<file path="config.mk">
export PLATFORM = asap7
export DESIGN_NAME = deco_2to4
export DESIGN_NICKNAME = d
export VERILOG_FILES = /design/src/rtl/deco_2to4.sv
export SDC_FILE = /design/constraint.sdc
export NUM_CORES = 1
export LEC_CHECK = 0
export BUFFER_PORTS_ARGS = -buffer_cell BUFx3_ASAP7_75t_R
export CAP_MARGIN = 30
export CORE_AREA = 2 2 6.1 6.3
export CORNER = BC
export CTS_CLUSTER_DIAMETER = 15
export DETAILED_ROUTE_END_ITERATION = 10
export DIE_AREA = 0 0 8.1 8.3
export PLACE_DENSITY = 0.34
export SLEW_MARGIN = 10
export SYNTH_ARGS = -nofsm -noshare
export SYNTH_HDL_FRONTEND = slang
export SYNTH_SLANG_ARGS = --single-unit
</file>
<file path="constraint.sdc">
# times in ps, capacitances in fF
create_clock -name clk -period 80 [get_ports clk]
set_input_delay 16 -clock clk [delete_from_list [all_inputs] [get_ports clk]]
set_output_delay 16 -clock clk [all_outputs]
set_load 2 [all_outputs]
</file>
<file path="src/rtl/deco_2to4.sv">
// Registered binary-to-one-hot (or one-cold) decoder for selects, strobes and demux enables.
// Latency: one cycle from en/in sampled at a rising edge to out/valid.
// Backpressure: none; accepts a new index every cycle, no handshake.
module deco_2to4 #(
   parameter int IN_W       = 2,
   parameter bit ACTIVE_LOW = 1'b0,
   localparam int OUT_W     = 1 << IN_W
) (
   input  logic             clk,
   input  logic             rst,
   input  logic             en,
   input  logic [IN_W-1:0]  in,
   output logic [OUT_W-1:0] out,
   output logic             valid
);

   // Word driven when nothing is selected; XOR with it flips one-hot into one-cold.
   localparam logic [OUT_W-1:0] INACTIVE = {OUT_W{ACTIVE_LOW}};

   // Widths beyond 6 give an impractically wide output; zero width makes no sense.
   if (IN_W < 1 || IN_W > 6) begin : g_bad_in_w
      $error("deco_2to4: IN_W must be in 1..6");
   end

   logic [OUT_W-1:0] one_hot;
   logic [OUT_W-1:0] decoded;

   // Binary index to one-hot, then apply output polarity.
   always_comb begin
      one_hot     = '0;
      one_hot[in] = 1'b1;
      decoded     = one_hot ^ INACTIVE;
   end

   // Output registers: reset wins, a disabled cycle drives the inactive word.
   always_ff @(posedge clk) begin
      if (rst) begin
         out   <= INACTIVE;
         valid <= 1'b0;
      end else if (en) begin
         out   <= decoded;
         valid <= 1'b1;
      end else begin
         out   <= INACTIVE;
         valid <= 1'b0;
      end
   end

endmodule

</file>
# == Yosys cells after proc, flatten, opt, wreduce, memory -nomap -nowiden ==
# Cells that the tools add are included.
# word_totals
inputBits,5
out_inout_bits,5
register_bits,5
word_cells,10
# classes
order_cmp,2
muxes,3
n_bitwise,1
n_reduce_logical,2
# ops
operator,n
$lt 2x3->1 const B,1
$demux 1 s2,1
$ge 2x1->1 const B,1
$mux 1,2
$reduce_or 2->1,1
$logic_and 1x1->1,1
$not 1->1,1

# == Logic depth before layout (Yosys ltp) ==
# Gate-level depths: netlist (run 1).
# depth
depth_word,4
mapped_depth,2
depth_no_buf,2

# == Worst setup path before layout (run 1) ==
# OpenSTA, ideal clock, no wires.
# synth_timing
kind,input to register
start,in in[1]
end,reg out[0]
required_ps,64.6
slack_ps,19.9
setup_time_ps,15.4
path_buffers,0
path_stages,2
arrival_time_ps,44.7
path_cell_list,INVx1 -> AND4x2
# synth_via
elab_chain_len,4
elab_cells_between_ends,5
classes_between,2 x order compare; 2 x mux; 1 x reduce/logical
# synth_lines
element,line_no,text
"start, declared",12,"input logic [IN_W-1:0] in,"
$lt 2x3->1 (not written as such) / $ge 2x1->1 (equally long branches),31,one_hot[in] = 1'b1;
$logic_and 1x1->1 (not written as such),31,
$mux 1 (not written as such),31,
$demux 1 s2 (*),31,
"end signal, assigned",41,out <= decoded;
"end, declared",13,"output logic [OUT_W-1:0] out,"
# Mark *: on every way between the ends. The rest lies on a longest branch, timed or not.
# A chain may end at the register's enable or synchronous reset.

# == Final worst setup path (run 1) ==
# layout_timing
start,reg out[2]
end,out out[2]
# No word-level cell between the ends.

==> qor.yml, run 1 <==
cts_tree: "done"
cts.sinks: 5
core_area_um2: 16.2
fin_util_pct: 26.8
hp-class: "input pin to flip-flop"
io_pins: 10
m4_usage_pct: 0.960
critPathKind: "flip-flop to primary output"
grt_max_degree: 6
vias: 176
nets: 37
grt_pass1_wl_um: 82
multi_input_comb_area_um2: 0.554
syn-num-nets: 23
setup_viol: 5
fmax_ghz: 10.3
fillers: 83
use_m3_pct: 1.81
via_per_inst: 2.89
grt_pass1_vias: 194
crit_arrival_ps: 81
dp_cells: 57
max_stage_delay_ps: 35
worstSetupEndpoint: "out[2]"
cts_buffers: 3
hold_buffers: 0
layout_setup_ws_ps: -17.1
synthXorXnorAreaFrac_pct: 0
synthesis.instances: 18
cts_htree_levels: 1
die_area_um2: 67.2
startpoint_type: "flip-flop"
grt_use_m2_pct: 1.24
hold_violations: 0
clockRootBuffer: "BUFx2"
crit_fanout: 1
drive_gt1_share_pct: 61.3
critical_path.startpoint: "out[2]"
synth_comb_area_leader: "simple AND/OR/NAND/NOR gates"
antenna_cells: 0
synth_cell_type_count: 5
rows: 15
drtIter0Drc: 5
worstMarginPinSlew_ps: 12.6
port_buffers: 9
post_cts_resized: 0
wl_per_cell_um: 0.820
slowest_stage: "DFFHQNx1"
routabilityCongestion: 0.465
dr.pass1.iters: 2
final_cells: 61
drc: 0
timing.critical_path.depth: 2
area_growth_pct: 81.7
setup-tns-final_ps: -85.2
critPathBufInv: 2
busiest_layer: "M5"
yosys_warnings: 1
clk_path_buf_depth: 2
relSlewSlack_pct: 96.1
synth_compound_area_share_pct: 0
synth_fa_ha_area_share_pct: 0
yosysSeqAreaShare_pct: 61.0
netlist_area_um2: 2.39
fin_crit_ps: 97.1
drv_cap: 0
vdd_drop_max_uv: 6020
initial_core_util_pct: 14.8
crit_required_ps: 64
final_antenna_net_count: 0
seqCellArea_um2: 1.46
dieHeight_um: 8.30
synthSimpleGateAreaFrac_pct: 23.2
ys_ff_latch: 5
crit_family: "flip-flops"
post-route-period-util_pct: 121
post-cts-setup-buffers: 0
grt_use_total_pct: 1.14
p_leak_nw: 2.27
gr-total-overflow: 0
violations: "negative setup slack"
avgSynthCellArea_um2: 0.133
power_uw: 225
fp.dieW_um: 8.10
powerDensity_nw_per_um2: 51900
path_clk_slew_ps: 9
finalWirelength_um: 50
path_cells: "INVx1, BUFx3"
rsz0062_at_grt: "yes"
end_kind: "primary output"
drv_slew: 0
outcome: "finished with violations"
-- Yosys cell counts --
cell | number | area (um^2)
INVx1 | 7 | 0.306
DFFHQNx1 | 5 | 1.46
AND2x2 | 1 | 0.0875
INVx3 | 1 | 0.0729
AND4x2 | 4 | 0.467
-- cells by family (layout without fill, tap and decap cells) --
family        count (synthesis)  after routing
flops                         5              5
buf+inv                       8             21
simple gates                  5              5
-- worst min path at each step --
stage | startpoint | endpoint | slack (ps) | depth (start not counted)
3_3_place_gp | in[0] | out[3] | 29 | 2
6_report | in[0] | out[1] | 2 | 2
4_1_cts | in[0] | out[1] | 1 | 2
3_5_place_dp | in[0] | out[3] | 30 | 2
5_1_grt | in[0] | out[1] | 0.7 | 2
2_1_floorplan | in[0] | out[1] | 16 | 1
-- metrics by stage --
step / area [um^2] / hold slack, ps / setup WS [ps]
CTS: 4.34 / 1.37 / -18.0
detailed placement: 4.05 / 29.6 / 4.45
floorplan: 2.39 / 16.2 / 19.9
global route: 4.34 / 0.687 / -20.7
finish: 4.34 / 1.66 / -17.1
global placement: 4.05 / 29.4 / 5.14
-- flip-flops by register name, summed over array words and instances (netlist names) --
name and cells:
out 4, valid 1
-- layout by cell type, fill, tap and decap left out --
master,netlist,routed
BUFx3,0,9
INVx1,7,7
DFFHQNx1,5,5
AND4x2,4,4
BUFx2,0,4
INVx3,1,1
AND2x2,1,1
-- power by group --
part           switching [mW]  internal, mW
combinational          0.0101        0.0126
sequential           0.000785        0.0979
clock                  0.0385        0.0655
-- routing by layer --
metal / wire length, um / vias up
M1: - / 79
M2: 14 / 76
M3: 20 / 13
M4: 7 / 8
M5: 8 / 0
M6: 0 / 0
M7: 0 / -
-- layout make-up --
cell class              count  area share [%]
well taps                  30            20.1
inverters                   8            8.72
multi-input cells           5            12.8
clock buffers               4            6.71
repair buffers              9            18.1
flip-flops and latches      5            33.6
No activity file was read; power rests on OpenSTA's default activity.
==> run 2: changes to the inputs <==
Settings changed: ABC_AREA set to 1, PLACE_DENSITY 0.34 to 0.37.
==> run 2 against run 1 <==
Against the previous run:
- routed wire length shrank 6.0%
- sequential power about the same
- the run still ends with negative setup slack unresolved
- via count decreased by 3.4%
- first-iteration DRC count decreased by 100%
- highest routed layer unchanged
- count of clock-buffer cells in the layout did not move
- design area grew 8.1%
- worst hold slack gained 4.1 ps
- sequential share of layout area down 2.5 points
- combinational power grew 19%
- die area unchanged
- utilization rose by 2.2 points
==> qor.yml, run 2 <==
clkPwrFrac_pct: 45.0
synth_cell_type_count: 6
place_ws_ps: 10.8
final_cells: 66
wl_per_cell_um: 0.712
largest-register: "out"
cts_buffers: 3
switching_share_pct: 23.1
vdd_drop_max_uv: 5920
vias: 170
synthXorXnorAreaFrac_pct: 0
ys_ff_latch: 5
violations: "negative setup slack"
post_cts_resized: 0
critPathKind: "flip-flop to primary output"
slowest_stage: "DFFHQNx1"
worstMarginPinSlew_ps: 21.2
rows: 15
largestRegisters: "out x4, valid x1"
fillers: 83
largest_register_ffs: 4
grt_pass1_vias: 173
post-cts-setup-buffers: 0
via_per_inst: 2.58
power_uw: 229
final_cell_mix: "BUFx3, INVx1, DFFHQNx1"
cts_htree_levels: 1
grt_max_degree: 6
fmax_ghz: 10.2
synthSimpleGateAreaFrac_pct: 30.9
ys_async_sr_fraction_pct: 0
core_area_um2: 16.2
rsz0062_at_grt: "yes"
hold_buffers: 0
crit_fanout: 1
area_growth_pct: 71.3
nets: 42
end_kind: "primary output"
hold_violations: 0
hold_path_depth: 3
synth_fa_ha_area_share_pct: 0
synthesis.instances: 23
finalWirelength_um: 47
cts_tree: "done"
synth_compound_area_share_pct: 0
clk_path_buf_depth: 2
port_buffers: 9
clockRootBuffer: "BUFx2"
yosysSeqAreaShare_pct: 53.2
synthDominantCellAreaShare_pct: 53.2
power_frac_comb_pct: 11.8
fin_crit_ps: 97.8
dp_cells: 62
setup_viol: 5
avgSynthCellArea_um2: 0.119
seqCellArea_um2: 1.46
seq_power_share_pct: 43.2
p_sw_uw: 52.9
path_cells: "INVx1, BUFx3"
dpl_cell_area_um2: 4.40
cts.sinks: 5
fp.dieW_um: 8.10
antenna_cells: 0
final_antenna_net_count: 0
initial_core_util_pct: 16.9
synth-main-ff-cell: "DFFHQNx1"
synth_commonest_cells: "INVx1, DFFHQNx1, NAND2x1, NOR2x1, INVx2"
die_area_um2: 67.2
multi_input_comb_area_um2: 0.846
max_stage_delay_ps: 35
routabilityCongestion: 0.465
drtIter0Drc: 0
io_pins: 10
drive_gt1_share_pct: 47.2
internal_power_uw: 176
grt_use_total_pct: 1.15
finalInstanceArea_um2: 4.69
startpoint_type: "flip-flop"
post-synth-top-count-cell: "INVx1"
dieHeight_um: 8.30
drv_slew: 0
gr-total-overflow: 0
relSlewSlack_pct: 93.4
crit_arrival_ps: 82
outcome: "finished with violations"
powerDensity_nw_per_um2: 48800
hp-class: "input pin to flip-flop"
grt_pass1_wl_um: 79
drc: 0
yosys_warnings: 1
final_common_cell: "BUFx3"
dr.pass1.iters: 1
worst_hold_slack_ps: 5.74
layout_setup_ws_ps: -17.8
path_clk_slew_ps: 9
netlist_area_um2: 2.74
synth.area.top_cells: "DFFHQNx1, NAND2x1, NOR2x1"
syn-num-nets: 28
synth_comb_area_leader: "simple AND/OR/NAND/NOR gates"
drv_cap: 0
post-route-period-util_pct: 122
crit_required_ps: 64
yosys.area.top_type: "DFFHQNx1"
p_leak_nw: 2.43
[run 2: cell count changes in the layout (fill, tap and decap cells not counted)]
cell	change
INVx2	+3
AND4x2	-4
INVx1	-1
NAND2x2	+1
NAND2x1	+4
INVx3	-1
NOR2x1	+4
AND2x2	-1
[run 2: worst max-delay path, delay by kind of cell, from the launching register on]
| kind | cells | cell delay, ps |
|---|---|---|
| buffers and inverters | 2 | 20 |
| flip-flops | 1 | 35 |
[run 2: final timing paths]
| check | from | to |
|---|---|---|
| worst max-delay path | valid | valid |
| worst min-delay path | in[1] | out[2] |
[run 2: cells by family after synthesis]
| family | after synthesis |
|---|---|
| flops | 5 |
| simple gates | 9 |
| buf+inv | 9 |
[run 2: power by group through the flow]
stage	combinational (mW)	sequential (mW)	clock, mW
after floorplan	0.0132	0.101	0
after global placement	0.0273	0.101	0
after detailed placement	0.0275	0.101	0
after CTS	0.0275	0.0988	0.104
after global routing	0.0284	0.0988	0.110
final	0.0270	0.0988	0.103
[run 2: routing by layer]
| metal | up-vias | track usage, % | part of all wire (%) | wire [um] |
|---|---|---|---|---|
| M7 | - | 0 | 0 | 0 |
| M6 | 0 | 0 | 0 | 0 |
| M5 | 0 | 2.43 | 15 | 7 |
| M4 | 7 | 0.480 | 8.5 | 4 |
| M3 | 12 | 1.30 | 38 | 18 |
| M2 | 66 | 1.81 | 36 | 17 |
| M1 | 85 | - | - | - |
[run 2: stage by stage]
step	util, %	setup TNS (ps)
after floorplan	-	0
after global placement	27.2	0
after detailed placement	27.2	0
after CTS	29.0	-89.4
after global routing	29.0	-104
final	29.0	-85.6
[run 2: final cells by class]
type	instances	share of cell area [%]
flip-flops and latches	5	31.1
well taps	30	18.6
multi-input cells	9	18.0
repair buffers	9	16.8
inverters	9	9.32
clock buffers	4	6.21
==> run 3: changes to the inputs <==
--- a/config.mk
+++ b/config.mk
@@ -9,3 +9,3 @@
 export BUFFER_PORTS_ARGS = -buffer_cell BUFx3_ASAP7_75t_R
-export CAP_MARGIN = 30
+export CAP_MARGIN = 20
 export CORE_AREA = 2 2 6.1 6.3
==> constraint.sdc (replaced) <==
# times in ps, capacitances in fF
create_clock -name clk -period 80 [get_ports clk]
set_input_delay 8 -clock clk [delete_from_list [all_inputs] [get_ports clk]]
set_output_delay 8 -clock clk [all_outputs]
set_load 2 [all_outputs]
==> run 3 against run 2 <==
Against the previous run:
- the flow still finishes with violations (negative setup slack)
- die area unchanged
- worst hold slack worse by 4.5 ps
- total power up 1.3%
- sequential cell count unchanged
- via count up 10%
- design area up 4.7%
- sequential power about the same
- utilization up 1.4 points
- global-route usage about the same
- combinational power up 12%
- clock power about the same
- routed wire length up 2.1%
- critical endpoint unchanged
- largest cell class unchanged
==> qor.yml, run 3 (same netlist as run 2, synthesis figures left out) <==
drt-m2-wl_um: 17
final_antenna_net_count: 0
cts.sinks: 5
cts_htree_levels: 1
setup-tns-final_ps: -45.2
port_buffers: 9
dpl_cell_area_um2: 4.40
grt_use_total_pct: 1.19
rsz0062_at_grt: "yes"
crit_arrival_ps: 82
cts_tree: "done"
nets: 45
antenna_cells: 0
rows: 15
max_stage_delay_ps: 35
worstSetupEndpoint: "valid"
drv_slew: 0
outcome: "finished with violations"
clk_path_buf_depth: 2
initial_core_util_pct: 16.9
crit_required_ps: 72
critPathBufInv: 2
p_leak_nw: 2.56
io_pins: 10
drc: 0
dr_wl_m4_um: 3
slowest_stage: "DFFHQNx1"
largest_register_ffs: 4
post-route-period-util_pct: 112
top_layer_used: "M5"
via_per_inst: 2.71
core_area_um2: 16.2
worstMarginPinSlew_ps: 21.3
violations: "negative setup slack"
crit_fanout: 1
drive_gt1_share_pct: 51.3
seqCellArea_um2: 1.46
wl_m3_um: 17
post-cts-setup-buffers: 0
drv_cap: 0
fillers: 79
dieHeight_um: 8.30
vias: 187
finalWirelength_um: 48
largestRegisters: "out x4, valid x1"
die_area_um2: 67.2
critical_path.startpoint: "valid"
layout_setup_ws_ps: -9.64
post_cts_resized: 0
vdd_drop_max_uv: 5460
dr.pass1.iters: 2
fmax_ghz: 11.2
grt_pass1_wl_um: 83
timing.critical_path.depth: 2
grt_max_degree: 6
fp.dieW_um: 8.10
end_kind: "primary output"
multi_input_comb_area_um2: 0.846
clockRootBuffer: "BUFx2"
area_growth_pct: 79.3
final_cell_mix: "BUFx3, BUFx2, INVx1, DFFHQNx1"
fin_crit_ps: 89.6
finalInstanceArea_um2: 4.91
critPathKind: "flip-flop to primary output"
path_clk_slew_ps: 9
routabilityCongestion: 0.465
power_uw: 232
powerDensity_nw_per_um2: 47200
relSlewSlack_pct: 93.3
drtIter0Drc: 2
hp-class: "input pin to flip-flop"
hold_violations: 0
startpoint_type: "flip-flop"
wl_per_cell_um: 0.696
setup_viol: 5
cts_buffers: 3
largest-register: "out"
gr-total-overflow: 0
crit_family: "flip-flops"
grt_pass1_vias: 191
final_common_cell: "BUFx3"
path_cells: "INVx1, BUFx3"
run 3: worst min-delay path by stage:
stage / from / end / slack [ps] / cells after the start
after CTS: rst / valid / 1 / 4
final: rst / valid / 1 / 4
after floorplan: in[0] / out[1] / 11 / 2
after global placement: in[1] / out[2] / 26 / 3
after detailed placement: in[1] / out[2] / 26 / 3
after global routing: rst / valid / 1 / 4
run 3: what timing repair did:
item,CTS,global route
hold endpoints to repair,5,0
gates cloned,0,0
setup endpoints to repair,5,5
pin swaps,0,0
hold buffers,3,0
run 3: final cells by class:
| cell class | instances | share of cell area (%) |
|---|---|---|
| Sequential cell | 5 | 29.7 |
| Timing Repair Buffer | 12 | 20.5 |
| Tap cell | 30 | 17.8 |
| Multi-Input combinational cell | 9 | 17.2 |
| Inverter | 9 | 8.90 |
| Clock buffer | 4 | 5.93 |
run 3: routing by layer:
metal  global-route usage [%]  up-vias
M6                          0        0
M7                          0        -
M4                      0.300        8
M3                       1.39       13
M5                       2.55        0
M1                          -       91
M2                       1.96       75
run 3: tightest hold or removal path: cells and delay by family:
kind          cells  cell delay, ps
simple gates      1               9
buf+inv           3              20
run 3: metrics by stage:
step / std cells / utilization (%) / hold slack (ps) / setup WS (ps)
2_1_floorplan: 23 / - / 10.6 / 30.1
3_3_place_gp: 62 / 27.2 / 25.7 / 19.3
3_5_place_dp: 62 / 27.2 / 25.8 / 18.8
4_1_cts: 69 / 30.4 / 0.988 / -10.4
5_1_grt: 69 / 30.4 / 1.33 / -13.6
6_report: 69 / 30.4 / 1.23 / -9.64
run 3: power by group:
part / internal (mW) / total, mW / switching, mW
logic: 0.0151 / 0.0302 / 0.0152
clock network: 0.0654 / 0.103 / 0.0375
registers: 0.0980 / 0.0988 / 0.000817
